`src/rtl/mem_pkg.sv`:
```
// Shared definitions for the data-memory interface: widths, memory depth,
// controller state encoding and the latched request payload.
package mem_pkg;

    localparam int unsigned ADDR_W    = 32;
    localparam int unsigned DATA_W    = 16;
    localparam int unsigned MEM_DEPTH = 2048;

    typedef enum logic [1:0] {
        ST_IDLE = 2'd0,
        ST_ACC0 = 2'd1,
        ST_ACC1 = 2'd2,
        ST_RESP = 2'd3
    } mem_state_e;

    typedef struct packed {
        logic                  write;
        logic                  wide;
        logic [ADDR_W-1:0]     addr;
        logic [2*DATA_W-1:0]   wdata;
    } mem_req_t;

endpackage

```
`src/rtl/mem_addr_check.sv`:
```
// Combinational range check for a one- or two-word access starting at addr.
// Compares against depth-1 for wide accesses so addr+1 is never formed.
module mem_addr_check
    import mem_pkg::*;
(
    input  logic [ADDR_W-1:0] addr,
    input  logic              wide,
    output logic              fault_c
);

    localparam logic [ADDR_W-1:0] DEPTH = ADDR_W'(MEM_DEPTH);
    localparam logic [ADDR_W-1:0] LAST  = ADDR_W'(MEM_DEPTH - 1);

    assign fault_c = (addr >= DEPTH) || (wide && (addr >= LAST));

endmodule

```
`src/rtl/mem_access_ctrl.sv`:
```
// MEM-stage initiator: accepts one narrow/wide load or store, issues one or two
// registered 16-bit memory accesses, and returns read data with a Done pulse.
module mem_access_ctrl
    import mem_pkg::*;
(
    input  logic                clk,
    input  logic                rst_n,
    input  logic                req,
    input  logic                req_write,
    input  logic                req_wide,
    input  logic [ADDR_W-1:0]   req_addr,
    input  logic [2*DATA_W-1:0] req_wdata,
    output logic                ready,
    output logic                done,
    output logic                fault,
    output logic [2*DATA_W-1:0] rd_data,
    output logic [ADDR_W-1:0]   mem_address,
    output logic [DATA_W-1:0]   mem_data_in,
    output logic                mem_read,
    output logic                mem_write,
    input  logic [DATA_W-1:0]   mem_data_out
);

    mem_state_e          state, state_nxt;
    mem_req_t            req_q, req_q_nxt;
    logic                ready_nxt, done_nxt, fault_nxt;
    logic [2*DATA_W-1:0] rd_data_nxt;
    logic [ADDR_W-1:0]   mem_address_nxt;
    logic [DATA_W-1:0]   mem_data_in_nxt;
    logic                mem_read_nxt, mem_write_nxt;
    logic                addr_fault_c;

    mem_addr_check u_addr_check (
        .addr    (req_addr),
        .wide    (req_wide),
        .fault_c (addr_fault_c)
    );

    always_ff @(posedge clk or negedge rst_n) begin
        if (!rst_n) begin
            state       <= ST_IDLE;
            req_q       <= '0;
            ready       <= 1'b1;
            done        <= 1'b0;
            fault       <= 1'b0;
            rd_data     <= '0;
            mem_address <= '0;
            mem_data_in <= '0;
            mem_read    <= 1'b0;
            mem_write   <= 1'b0;
        end else begin
            state       <= state_nxt;
            req_q       <= req_q_nxt;
            ready       <= ready_nxt;
            done        <= done_nxt;
            fault       <= fault_nxt;
            rd_data     <= rd_data_nxt;
            mem_address <= mem_address_nxt;
            mem_data_in <= mem_data_in_nxt;
            mem_read    <= mem_read_nxt;
            mem_write   <= mem_write_nxt;
        end
    end

    // Outputs are computed one state ahead so the memory sees clean flop outputs.
    always_comb begin
        state_nxt       = state;
        req_q_nxt       = req_q;
        done_nxt        = 1'b0;
        fault_nxt       = 1'b0;
        rd_data_nxt     = rd_data;
        mem_address_nxt = mem_address;
        mem_data_in_nxt = mem_data_in;
        mem_read_nxt    = 1'b0;
        mem_write_nxt   = 1'b0;

        unique case (state)
            ST_IDLE: begin
                if (req) begin
                    req_q_nxt.write = req_write;
                    req_q_nxt.wide  = req_wide;
                    req_q_nxt.addr  = req_addr;
                    req_q_nxt.wdata = req_wdata;
                    if (addr_fault_c) begin
                        state_nxt = ST_RESP;
                        done_nxt  = 1'b1;
                        fault_nxt = 1'b1;
                    end else begin
                        state_nxt       = ST_ACC0;
                        mem_address_nxt = req_addr;
                        mem_data_in_nxt = req_wide ? req_wdata[2*DATA_W-1:DATA_W]
                                                   : req_wdata[DATA_W-1:0];
                        mem_read_nxt    = !req_write;
                        mem_write_nxt   = req_write;
                    end
                end
            end
            ST_ACC0: begin
                if (!req_q.write) begin
                    rd_data_nxt = req_q.wide ? {mem_data_out, rd_data[DATA_W-1:0]}
                                             : {{DATA_W{1'b0}}, mem_data_out};
                end
                if (req_q.wide) begin
                    state_nxt       = ST_ACC1;
                    mem_address_nxt = req_q.addr + ADDR_W'(1);
                    mem_data_in_nxt = req_q.wdata[DATA_W-1:0];
                    mem_read_nxt    = !req_q.write;
                    mem_write_nxt   = req_q.write;
                end else begin
                    state_nxt = ST_RESP;
                    done_nxt  = 1'b1;
                end
            end
            ST_ACC1: begin
                if (!req_q.write) begin
                    rd_data_nxt = {rd_data[2*DATA_W-1:DATA_W], mem_data_out};
                end
                state_nxt = ST_RESP;
                done_nxt  = 1'b1;
            end
            ST_RESP: begin
                state_nxt = ST_IDLE;
            end
            default: begin
                state_nxt = ST_IDLE;
            end
        endcase

        ready_nxt = (state_nxt == ST_IDLE);
    end

endmodule

```
`config.mk`:
```
export PLATFORM = asap7
export DESIGN_NAME = mem_access_ctrl
export DESIGN_NICKNAME = d
export VERILOG_FILES = /design/src/rtl/mem_pkg.sv /design/src/rtl/mem_addr_check.sv /design/src/rtl/mem_access_ctrl.sv
export SDC_FILE = /design/constraint.sdc
export NUM_CORES = 1
export LEC_CHECK = 0
export ABC_AREA = 0
export BUFFER_PORTS_ARGS = -buffer_cell BUFx2_ASAP7_75t_R
export CAP_MARGIN = 20
export CORE_ASPECT_RATIO = 1.5
export CORE_MARGIN = 2.5
export CORE_UTILIZATION = 35
export CORNER = WC
export CTS_BUF_LIST = BUFx16f_ASAP7_75t_R
export CTS_CLUSTER_DIAMETER = 40
export DETAILED_ROUTE_END_ITERATION = 10
export RECOVER_POWER = 25
export SYNTH_ARGS = -nofsm -noshare
export SYNTH_HDL_FRONTEND = slang
export SYNTH_HIERARCHICAL = 1
export SYNTH_MINIMUM_KEEP_SIZE = 0
export SYNTH_SLANG_ARGS = --single-unit
```
`constraint.sdc`:
```
# times in ps, capacitances in fF
create_clock -name clk -period 610 [get_ports clk]
set_clock_uncertainty 5 [all_clocks]
set_input_delay 91.5 -clock clk [delete_from_list [all_inputs] [get_ports clk]]
set_output_delay 91.5 -clock clk [all_outputs]
set_load 10 [all_outputs]
```
## Yosys cells after proc, flatten, opt, wreduce, memory -nomap -nowiden

Index checks and enable logic that the tools add are counted.

- Flip-flop bits (word level): 137
- Input port bits: 85
- Output and inout bits: 85
- Logic and storage cells: 70

- Add/sub/neg operators: 1
- Magnitude comparators: 2
- Eq/ne operators: 9
- Muxes and demuxes: 30
- Bitwise logic cells: 2
- Reduce and logical (&&, ||, !) cells: 12

Operators with widths:

| cell | number |
|---|---|
| 32-bit two-way mux | 5 |
| 32-bit one-hot mux with 2 select lines | 2 |
| 16-bit two-way mux | 5 |
| 32-bit by 1-bit adder with 32-bit output, second input constant | 1 |
| 32-bit by 11-bit >= comparator with 1-bit output, second input constant | 1 |
| 32-bit by 12-bit >= comparator with 1-bit output, second input constant | 1 |
| 16-bit one-hot mux with 2 select lines | 1 |
| 2-bit != test, second input constant | 6 |
| 1-bit two-way mux | 11 |
| 2-bit one-hot mux with 4 select lines | 1 |
| 4-bit AND reduction | 2 |
| 2-bit equality test, second input constant | 2 |
| 2-bit logical NOT | 2 |
| 2-bit two-way mux | 2 |
| 1-bit one-hot mux with 2 select lines | 2 |
| 2-bit nonzero test | 2 |
| 1-bit one-hot mux with 3 select lines | 1 |
| 3-bit AND reduction | 1 |
| 2-bit by 1-bit equality test with 1-bit output, second input constant | 1 |
| 1-bit logical NOT | 2 |
| 1-bit NOT | 2 |
| 2-bit AND reduction | 1 |
| 1-bit logical AND | 1 |
| 1-bit logical OR | 1 |

## Longest topological paths before layout

Gate-level depths: netlist of the first run.

- Depth after elaboration: 7
- Gate-level depth with buffers: 9
- Mapped depth without buffers: 8

## Modules after synthesis

The synthesis of the first run kept the hierarchy.

Modules (own cells, without submodules):

| module | times used | cells an instance | area an instance (sq um) | seq. area each (sq um) |
|---|---|---|---|---|
| mem_access_ctrl | 1 | 713 | 102.556 | 51.934 |
| mem_addr_check | 1 | 11 | 1.108 | 0.000 |

## Worst setup path before layout of the first run

OpenSTA, ideal clock, no wires.

- Kind: input to register
- Start point: input port req_addr[21]
- End point: register mem_address[26]
- Library setup time: 33.3 ps
- Data arrival time: 505.1 ps
- Required time: 571.7 ps
- Slack: 66.7 ps
- Cell stages on the path: 9
- Buffers on the path: 2
- Cells stage by stage: OR4x1 > OR5x1 > OR4x1 > INVx1 > AO32x1 > BUFx2 > OR2x2 > AO32x1 > BUFx2

- Longest elaborated chain between the ends: 5
- Elaborated cells on any way between the ends: 6
- Those cells by class: order compare (2); eq/ne (1); reduce/logical (3)

Ends and longest elaborated chain:

| what | RTL line | source |
|---|---|---|
| start: declaration | mem_access_ctrl.sv:11 | `input logic [ADDR_W-1:0] req_addr,` |
| 32-bit by 11-bit >= comparator with 1-bit output | mem_addr_check.sv:14 | `assign fault_c = (addr >= DEPTH) \|\| (wide && (addr >= LAST));` |
| 1-bit logical AND | mem_addr_check.sv:14 |  |
| 1-bit logical OR (*) | mem_addr_check.sv:14 |  |
| via addr_fault_c | mem_access_ctrl.sv:31 | `logic addr_fault_c;` |
| 2-bit != test (no source line) (*) | -- |  |
| 4-bit AND reduction (no source line) (*) | -- |  |
| end signal: assignment | mem_access_ctrl.sv:58 | `mem_address <= mem_address_nxt;` |
| end: declaration | mem_access_ctrl.sv:17 | `output logic [ADDR_W-1:0] mem_address,` |

Mark *: on every way through the listed nets, which the timed path passes. The rest lies on a longest branch.
A chain may end at the register's enable or synchronous reset.

## Final worst setup path of the first run

- Start point: register req_q[33] in the netlist's numbering
- End point: register mem_address[24]

- Longest elaborated chain between the ends: 3

Ends and longest elaborated chain:

| what | RTL line | source |
|---|---|---|
| start: declaration | mem_access_ctrl.sv:25 | `mem_req_t req_q, req_q_nxt;` |
| start signal: assignment | mem_access_ctrl.sv:53 | `req_q <= req_q_nxt;` |
| 32-bit by 1-bit adder with 32-bit output | mem_access_ctrl.sv:105 | `mem_address_nxt = req_q.addr + ADDR_W'(1);` |
| 32-bit two-way mux | mem_access_ctrl.sv:103 | `if (req_q.wide) begin` |
| 32-bit one-hot mux with 2 select lines | mem_access_ctrl.sv:77 | `unique case (state)` |

Every way passes these cells. The select of a mux whose other input is x is not followed.

==> impl_metrics.toml, run 1 <==
[die]
core_region_area_um2 = 291
placementRows = 77
chipHeight_um = 26.1
dieArea_um2 = 497
start_util_pct = 35.7
die_x_um = 19.1
io_pins = 170

[synthesis]
syn_area_um2 = 104
yosysTopAreaCell = "DFFASRHQNx1"
ys.warnings.count = 33
synth-seq-cells = 137
synth_cell_types = 29
synthArstFlopShare_pct = 100
synth_top_area_share_pct = 50.1
synth-seq-area-share_pct = 50.1
avgSynthCellArea_um2 = 0.143
syn_inst = 724
synth_most_common_cell = "DFFASRHQNx1"
synth_top_flop_cell = "DFFASRHQNx1"
synthTopCellsByArea = "DFFASRHQNx1 (50%), AO21x1 (8.4%), INVx1 (4.6%), NOR2x1 (4.4%), AND3x1 (3.5%)"
yosys-top-cells-count = "DFFASRHQNx1 (137), INVx1 (109), AO21x1 (99), NOR2x1 (52), BUFx2 (50)"

[routing]
wl_m2_um = 979
post_drt_wl_per_cell_um = 2.31
top_layer = "M5"
dr.pass1.iters = 4
postRouteAntennaNets = 0
via_per_inst = 6.53
drcViolationCount = 0
m4_length_um = 370
m3WireLength_um = 1250
finalWirelength_um = 2720
first_iter_violations = 205
vias = 7710

[worst_setup_path]
crit_type = "flop to flop"
critPathMaxStageDelay_ps = 118
required_ps = 653
endpoint_kind = "flop"
crit_path_cell_trace = "OR5x1 > OR3x1 > BUFx2 > OAI21x1 > AND3x1 > OA22x2"
critical_path.slowest_cell = "OR5x1"
worstPathArrival_ps = 587
rrSetupSlack_ps = 66
cp_max_fo = 10
cp-start-kind = "flop"

[power]
p_per_area_mw_per_mm2 = 10400
leakagePower_nw = 1170
p_clk_share_pct = 18.1
switching_power_mw = 0.607
pwr-share-comb_pct = 50.4
swShare_pct = 44.7
pwr-share-seq_pct = 31.5
peakVddDrop_v = 0.00283
p_int_mw = 0.749

[cts]
hold_buffers = 0
clk_latency_ps = 83
root_buffer = "BUFx16f"
cts_made_buffers = 17
cts_tree = "built"
ctsResizeCount = 0
htreeDepth = 4
max-clock-path-buffers = 2
clkTransAtPathRegs_ps = 17
clock-sinks = 137
cts_post_setup_buffers_inserted = 0

[place]
placed_cells = 1149
io_buffers = 169
gp_congestion = 0.558
dp_hpwl_um = 2040
place_ws_ps = 30.9

[global_routing]
grt-ovfl-total = 0
first_global_vias = 6960
grt_max_degree = 86
grt_pass1_wl_um = 4110
grt_util_all_layers_pct = 6.62

[timing]
timing.final.hold_violations = 0
hold-worst-slack_ps = 36.0
timing.fmax_ghz = 1.84
drv_slew = 79
rsz0062_at_grt = "no"
setup_tns_ps = 0
setup_violations = 0
period_minus_slack_ps = 544
tightest_slew_ps = 650
setup_ws_ps = 65.7
slew_headroom_pct = -103
fin_crit_sh_pct = 89.2

[cells_and_area]
finalNetCount = 1099
diodes = 0
area_delta_synth_final_pct = 25.9
finalNonFillerCells = 1180
multi_input_area_um2 = 42.9
seqCellArea_um2 = 51.9
drive_gt1_share_pct = 29.0
num-fill-cells = 1509

[outcome]
violations = "max-slew violations"
status = "finished with violations"

[flow_run]
maxCapViolCount = 0

[worst_hold_path]
min_path_type = "input pin to flop"
## sequential cells by signal, indices dropped and copies added (netlist names)
register / flops
req_q: 50
mem_address: 32
rd_data: 32
mem_data_in: 16
state: 2
done: 1
fault: 1
mem_read: 1
mem_write: 1
ready: 1
## critical path, delay by kind of cell (launching register included)
kind,cells,cell delay [ps]
compound gates,2,57
buf+inv,1,63
flops,1,117
simple gates,3,262
## routing by layer
layer | vias up | global-route usage (%)
M1 | 2880 | -
M2 | 4340 | 13.3
M3 | 401 | 12.4
M4 | 89 | 4.46
M5 | 0 | 2.46
M6 | 0 | 0
M7 | - | 0
## cells in the final DEF (no fill, tap or decap)
master / n
AO32x2: 1
OR2x2: 9
AND4x1: 3
NAND2x1: 41
OAI21x1: 15
BUFx2: 181
BUFx6f: 6
AND2x2: 6
XOR2x2: 5
INVx2: 7
INVx1: 112
NOR2x1: 52
INVx5: 1
AO221x1: 11
OA31x2: 1
OR4x1: 21
OA21x2: 30
OA22x2: 4
OA211x2: 22
AO32x1: 4
XNOR2x2: 4
INVx3: 3
AOI22x1: 1
AND3x1: 42
DFFASRHQNx1: 137
BUFx16f: 17
OR5x1: 4
AOI21x1: 7
AO21x1: 99
AO22x1: 1
OR3x1: 22
NOR3x1: 1
TIEHIx1: 137
AOI211x1: 18
BUFx3: 1
## cell families after synthesis
logic type	share of synthesized area [%]
AOI/OAI and AO/OA	22.4
and+or+nand+nor	17.5
buffers and inverters	8.54
DFF	50.1
xor gates and xnor gates	1.39
other	0.0422
## per-stage QoR
step | total power [mW] | utilization, % | instance area, um^2
finish | 1.36 | 44.9 | 131
global route | 1.41 | 44.9 | 131
CTS | 1.37 | 44.9 | 131
detailed placement | 1.12 | 42.8 | 124
global placement | 1.12 | 42.8 | 124
floorplan | 0.991 | - | 110
## power by group through the flow
stage | Clock [mW] | Sequential [mW] | Combinational, mW
2_1_floorplan | 0 | 0.415 | 0.576
3_3_place_gp | 0 | 0.429 | 0.687
3_5_place_dp | 0 | 0.430 | 0.689
4_1_cts | 0.249 | 0.427 | 0.692
5_1_grt | 0.256 | 0.435 | 0.716
6_report | 0.246 | 0.428 | 0.683
## layout make-up
cell class	instances	share of cell area, %
sequential	137	39.8
multi-input combinational	424	32.8
timing repair buffer	188	10.8
tie	137	4.59
clock buffer	17	4.18
inverter	109	3.65
tap	154	3.44
clock inverter	14	0.659
## final timing paths
check | startpoint | endpoint | depth (start not counted)
worst max-delay path | req_q[33]$_DFFE_PN0P_ | mem_address[24]$_DFFE_PN0P_ | 6
worst min-delay path | req_wdata[8] | req_q[8]$_DFFE_PN0P_ | 2
worst max register to register | req_q[33]$_DFFE_PN0P_ | mem_address[24]$_DFFE_PN0P_ | 6
worst min register to register | mem_address[5]$_DFFE_PN0P_ | mem_address[5]$_DFFE_PN0P_ | 1
max in group asynchronous | rst_n | req_q[64]$_DFFE_PN0P_ | 2
min in group asynchronous | rst_n | rd_data[26]$_DFFE_PN0P_ | 1
(Power assumes the default switching activity.)
==> run 2: changes to the inputs <==
Settings changed: SYNTH_HIERARCHICAL 1 to unset, SYNTH_MINIMUM_KEEP_SIZE 0 to unset.
==> run 2 against run 1 <==
Against the previous run: the flow still finishes with violations (max-slew violations); first-iteration DRC count is 11% lower; fmax is 1.3% lower; count of clock-buffer cells in the layout did not move; combinational power fell by 4.5%.
==> impl_metrics.toml, run 2 <==
[die]
placementRows = 76
start_util_pct = 35.9
chipHeight_um = 26.0
core_region_area_um2 = 286
dieArea_um2 = 494
die_x_um = 19.0
io_pins = 170

[worst_setup_path]
crit_top_cell = "OR4x1"
crit_path_cell_trace = "OR4x1 > OR3x2 > OR4x1 > XOR2x2 > AO32x1"
cp-startpoint = "req_q[33]$_DFFE_PN0P_"
critPathTopFamily = "simple AND/OR/NAND/NOR gates"
required_ps = 652
cp_max_fo = 16
crit_type = "flop to flop"
cp-start-kind = "flop"
cp_num_buf_inv = 0
worstPathArrival_ps = 594
r2r-start = "req_q[33]$_DFFE_PN0P_"
critical_path.slowest_cell = "DFFASRHQNx1"
endpoint_kind = "flop"
critPathMaxStageDelay_ps = 122

[outcome]
status = "finished with violations"
violations = "max-slew violations"

[synthesis]
synth-seq-cells = 137
synthTopCellsByArea = "DFFASRHQNx1 (51%), AO21x1 (6.0%), INVx1 (4.6%), AO221x1 (4.3%), NOR2x1 (4.3%)"
yosys-top-cells-count = "DFFASRHQNx1 (137), INVx1 (107), AO21x1 (71), NOR2x1 (50), BUFx2 (48)"
ys.warnings.count = 1
yosysTopAreaCell = "DFFASRHQNx1"
avgSynthCellArea_um2 = 0.145
syn_area_um2 = 103
synth_cell_types = 35
synth_top_area_share_pct = 50.5
syn_inst = 709
synth_most_common_cell = "DFFASRHQNx1"
synth-seq-area-share_pct = 50.5
synthArstFlopShare_pct = 100
synth_top_flop_cell = "DFFASRHQNx1"

[timing]
period_minus_slack_ps = 552
fin_crit_sh_pct = 90.4
tightest_slew_ps = 565
slew_headroom_pct = -76.6
drv_slew = 76
setup_tns_ps = 0
setup_violations = 0
timing.final.hold_violations = 0
rsz0062_at_grt = "no"
setup_ws_ps = 58.5
hold-worst-slack_ps = 22.1
timing.fmax_ghz = 1.81

[cells_and_area]
largest_register_ffs = 50
finalNetCount = 1088
diodes = 0
largest-register = "req_q"
reg_top3 = "req_q: 50 flops, mem_address: 32 flops, rd_data: 32 flops"
mostFrequentLayoutCells = "BUFx2 (185), DFFASRHQNx1 (137), TIEHIx1 (137)"
area_delta_synth_final_pct = 26.4
drive_gt1_share_pct = 30.4
final_common_cell = "BUFx2"
finalNonFillerCells = 1168
utilization_pct = 45.4
num-fill-cells = 1530

[routing]
dr.pass1.iters = 4
drcViolationCount = 0
finalWirelength_um = 2750
postRouteAntennaNets = 0
wl_m2_um = 1010
post_drt_wl_per_cell_um = 2.35
via_per_inst = 6.54
first_iter_violations = 183
m4_length_um = 317
m3WireLength_um = 1250
vias = 7642

[power]
p_per_area_mw_per_mm2 = 10200
leakagePower_nw = 1200
peakVddDrop_v = 0.00381

[cts]
clock-sinks = 137
cts_post_setup_buffers_inserted = 0
hold_buffers = 0
cts_made_buffers = 17
htreeDepth = 4
root_buffer = "BUFx16f"
clk_latency_ps = 83
clkTransAtPathRegs_ps = 16
ctsResizeCount = 0
max-clock-path-buffers = 2
cts_tree = "built"

[global_routing]
grt_util_all_layers_pct = 6.73
grt_pass1_wl_um = 4140
grt-ovfl-total = 0
first_global_vias = 7017
grt_max_degree = 76

[place]
gp_congestion = 0.544
placed_cells = 1136
io_buffers = 169
dp_hpwl_um = 2100
place_ws_ps = 48.7

[flow_run]
maxCapViolCount = 0

[worst_hold_path]
hp-start = "req_write"
min_path_type = "input pin to flop"
run 2: cell types whose count changed after synthesis, sizes merged, moves of 8 or more:
cell,change
AO21,-28
OAI21,+20
AOI211,-18
AND2,+8
AO221,+19
AND3,-8
run 2: power breakdown:
| part | switching, mW | internal, mW |
|---|---|---|
| Clock | 0.0917 | 0.154 |
| Combinational | 0.419 | 0.232 |
| Sequential | 0.0781 | 0.344 |
| Total | 0.589 | 0.730 |
run 2: per-stage QoR:
stage / cell area, um^2 / power (mW)
after floorplan: 109 / 0.959
after global placement: 124 / 1.08
after detailed placement: 124 / 1.08
after CTS: 130 / 1.33
after global routing: 130 / 1.37
final: 130 / 1.32
run 2: cell type report:
class | count | area (um^2) | area share, %
clock inverters | 15 | 0.904 | 0.696
inverters | 107 | 4.68 | 3.60
flip-flops and latches | 137 | 51.9 | 40.0
clock buffers | 17 | 5.45 | 4.20
well taps | 152 | 4.43 | 3.41
repair buffers | 195 | 14.7 | 11.3
multi-input cells | 408 | 41.8 | 32.2
tie cells | 137 | 5.99 | 4.61
run 2: path summary, 6_finish.rpt:
path / endpoint / slack, ps / cells past startpoint
worst max-delay path: mem_address[25]$_DFFE_PN0P_ / 58 / 5
worst min-delay path: mem_read$_DFF_PN0_ / 22 / 2
worst max register to register: mem_address[25]$_DFFE_PN0P_ / 58 / 5
worst min register to register: mem_data_in[14]$_DFFE_PN0P_ / 77 / 1
max in group asynchronous: rd_data[18]$_DFFE_PN0P_ / 173 / 2
min in group asynchronous: req_q[54]$_DFFE_PN0P_ / 107 / 1
run 2: per-layer routing:
metal,share of wire [%],GRT usage (%),vias up
M7,0,0,-
M6,0,0,0
M5,6.2,3.20,2
M4,12,3.71,111
M3,45,12.5,428
M2,37,13.9,4253
M1,-,-,2848
run 2: cell families after synthesis:
family                    share of synthesized area, %
xor gates and xnor gates                          1.09
buffers and inverters                             8.78
other                                           0.0426
AOI/OAI and AO/OA                                 21.9
DFF                                               50.5
and+or+nand+nor                                   17.7
run 2: worst reg2reg max path: stages, from the launching register on:
cell and delay [ps]:
DFFASRHQNx1 122, OR4x1 102, OR3x2 108, OR4x1 87, XOR2x2 58, AO32x1 35
==> run 3: changes to the inputs <==
Settings changed: CORE_MARGIN 2.5 to 0.5.
==> run 3 against run 2 <==
Against the previous run: the run still ends with max-slew violations unresolved; first-iteration DRC count up 14%; power is 0.45% higher; sequential power barely moved; core utilization shrank 0.52 points; flip-flop and latch count unchanged; count of clock-buffer cells in the layout stayed put; setup slack improved by 31 ps; non-clock buffer count fell by 2; final cell count stayed put; via count down 0.97%; clock power grew 5%; die area decreased by 33%; critical endpoint is now mem_address[14]$_DFFE_PN0P_; largest cell class unchanged.
==> impl_metrics.toml, run 3 (synthesis results as in run 2) <==
[outcome]
status = "finished with violations"
violations = "max-slew violations"

[cts]
clock-sinks = 137
hold_buffers = 0
clkTransAtPathRegs_ps = 18
ctsResizeCount = 0
cts_tree = "built"
cts_made_buffers = 17
root_buffer = "BUFx16f"
clk_latency_ps = 84
htreeDepth = 4
cts_post_setup_buffers_inserted = 0
max-clock-path-buffers = 2

[timing]
rsz0062_at_grt = "no"
fin_crit_sh_pct = 85.4
tightest_slew_ps = 572
setup_violations = 0
setup_tns_ps = 0
timing.final.hold_violations = 0
slew_headroom_pct = -78.6
timing.fmax_ghz = 1.92
period_minus_slack_ps = 521
drv_slew = 84
hold-worst-slack_ps = 22.1

[routing]
vias = 7568
post_drt_wl_per_cell_um = 2.07
first_iter_violations = 208
finalWirelength_um = 2420
postRouteAntennaNets = 0
drcViolationCount = 0
dr.pass1.iters = 4
via_per_inst = 6.48

[cells_and_area]
mostFrequentLayoutCells = "BUFx2 (185), DFFASRHQNx1 (137), TIEHIx1 (137)"
area_delta_synth_final_pct = 26.6
finalNetCount = 1086
largest_register_ffs = 50
multi_input_area_um2 = 41.8
diodes = 0
final_common_cell = "BUFx2"
seqCellArea_um2 = 51.9
largest-register = "req_q"
drive_gt1_share_pct = 30.7
reg_top3 = "req_q: 50 flops, mem_address: 32 flops, rd_data: 32 flops"
num-fill-cells = 1569

[worst_setup_path]
rr_endpoint = "mem_address[14]$_DFFE_PN0P_"
worstSetupEndpoint = "mem_address[14]$_DFFE_PN0P_"
required_ps = 675
rrSetupSlack_ps = 89
r2r-start = "req_q[41]$_DFFE_PN0P_"
cp-start-kind = "flop"
r2r_cells = 6
cp_max_fo = 12
worstPathArrival_ps = 585
crit_type = "flop to flop"
endpoint_kind = "flop"
cp-startpoint = "req_q[41]$_DFFE_PN0P_"

[power]
swShare_pct = 44.7
peakVddDrop_v = 0.00336
pwr-share-seq_pct = 31.7
p_int_mw = 0.733
leakagePower_nw = 1200
p_per_area_mw_per_mm2 = 10200
p_clk_share_pct = 19.5
pwr-share-comb_pct = 48.8
switching_power_mw = 0.592

[place]
gp_congestion = 0.526
dp_hpwl_um = 1750
io_buffers = 169

[die]
io_pins = 170
core_region_area_um2 = 290
start_util_pct = 35.5
die_x_um = 15.0
chipHeight_um = 22.0
dieArea_um2 = 330
placementRows = 77

[global_routing]
grt-ovfl-total = 0
grt_max_degree = 84
grt_pass1_wl_um = 3740
grt_util_all_layers_pct = 9.14
first_global_vias = 7156

[worst_hold_path]
min_path_type = "input pin to flop"

[flow_run]
maxCapViolCount = 0
-- run 3: changes by cell type in the layout (fill, tap and decap cells not counted) --
cell / change
INVx1: -4
INVx2: -4
INVx5: +3
BUFx3: -2
BUFx5: +2
BUFx6f: -2
INVx3: +2
INVx6: +2
INVx4: +1
-- run 3: worst min-delay path by stage --
stage / from / to / slack (ps) / cells after the start
after floorplan: rst_n / ready$_DFF_PN1_ / 44 / 0
after global placement: mem_address[1]$_DFFE_PN0P_ / mem_address[1]$_DFFE_PN0P_ / 77 / 1
after detailed placement: mem_address[15]$_DFFE_PN0P_ / mem_address[15]$_DFFE_PN0P_ / 77 / 1
after CTS: req_write / mem_read$_DFF_PN0_ / 19 / 2
after global routing: req_write / mem_read$_DFF_PN0_ / 18 / 2
final: req_write / mem_read$_DFF_PN0_ / 22 / 2
-- run 3: metal layers --
| layer | vias to the layer above | track usage, % | wire [um] |
|---|---|---|---|
| M4 | 117 | 2.05 | 151 |
| M5 | 2 | 3.45 | 94 |
| M6 | 0 | 0 | 0 |
| M7 | - | 0 | 0 |
| M3 | 404 | 19.5 | 1280 |
| M2 | 4201 | 19.6 | 894 |
| M1 | 2844 | - | - |
-- run 3: area by class of cell --
cell class                 instances  share of cell area [%]
sequential                       137                    39.9
tie                              137                    4.61
tap                              154                    3.45
timing repair buffer             193                    11.1
clock inverter                    15                   0.975
inverter                         107                    3.60
multi-input combinational        408                    32.1
clock buffer                      17                    4.19
-- run 3: stage by stage --
| step | power (mW) | util, % | setup WS (ps) | cells | cell area, um^2 |
|---|---|---|---|---|---|
| after floorplan | 0.959 | - | 107 | 845 | 109 |
| after global placement | 1.07 | 42.6 | 56.1 | 1136 | 123 |
| after detailed placement | 1.07 | 42.6 | 55.0 | 1136 | 123 |
| after CTS | 1.34 | 44.9 | 91.7 | 1168 | 130 |
| after global routing | 1.37 | 44.9 | 84.7 | 1168 | 130 |
| final | 1.33 | 44.9 | 89.2 | 1168 | 130 |
-- run 3: power groups by stage --
stage,clock network (mW),registers (mW),logic (mW)
3_5_place_dp,0,0.423,0.650
3_3_place_gp,0,0.423,0.648
6_report,0.259,0.420,0.647
4_1_cts,0.262,0.421,0.652
2_1_floorplan,0,0.410,0.549
5_1_grt,0.269,0.428,0.674
-- run 3: critical path: stages, from the launching register on --
cell and delay, ps:
DFFASRHQNx1 121, OR4x1 81, OR3x2 91, BUFx2 59
NOR3x1 35, XNOR2x2 63, AO32x1 47
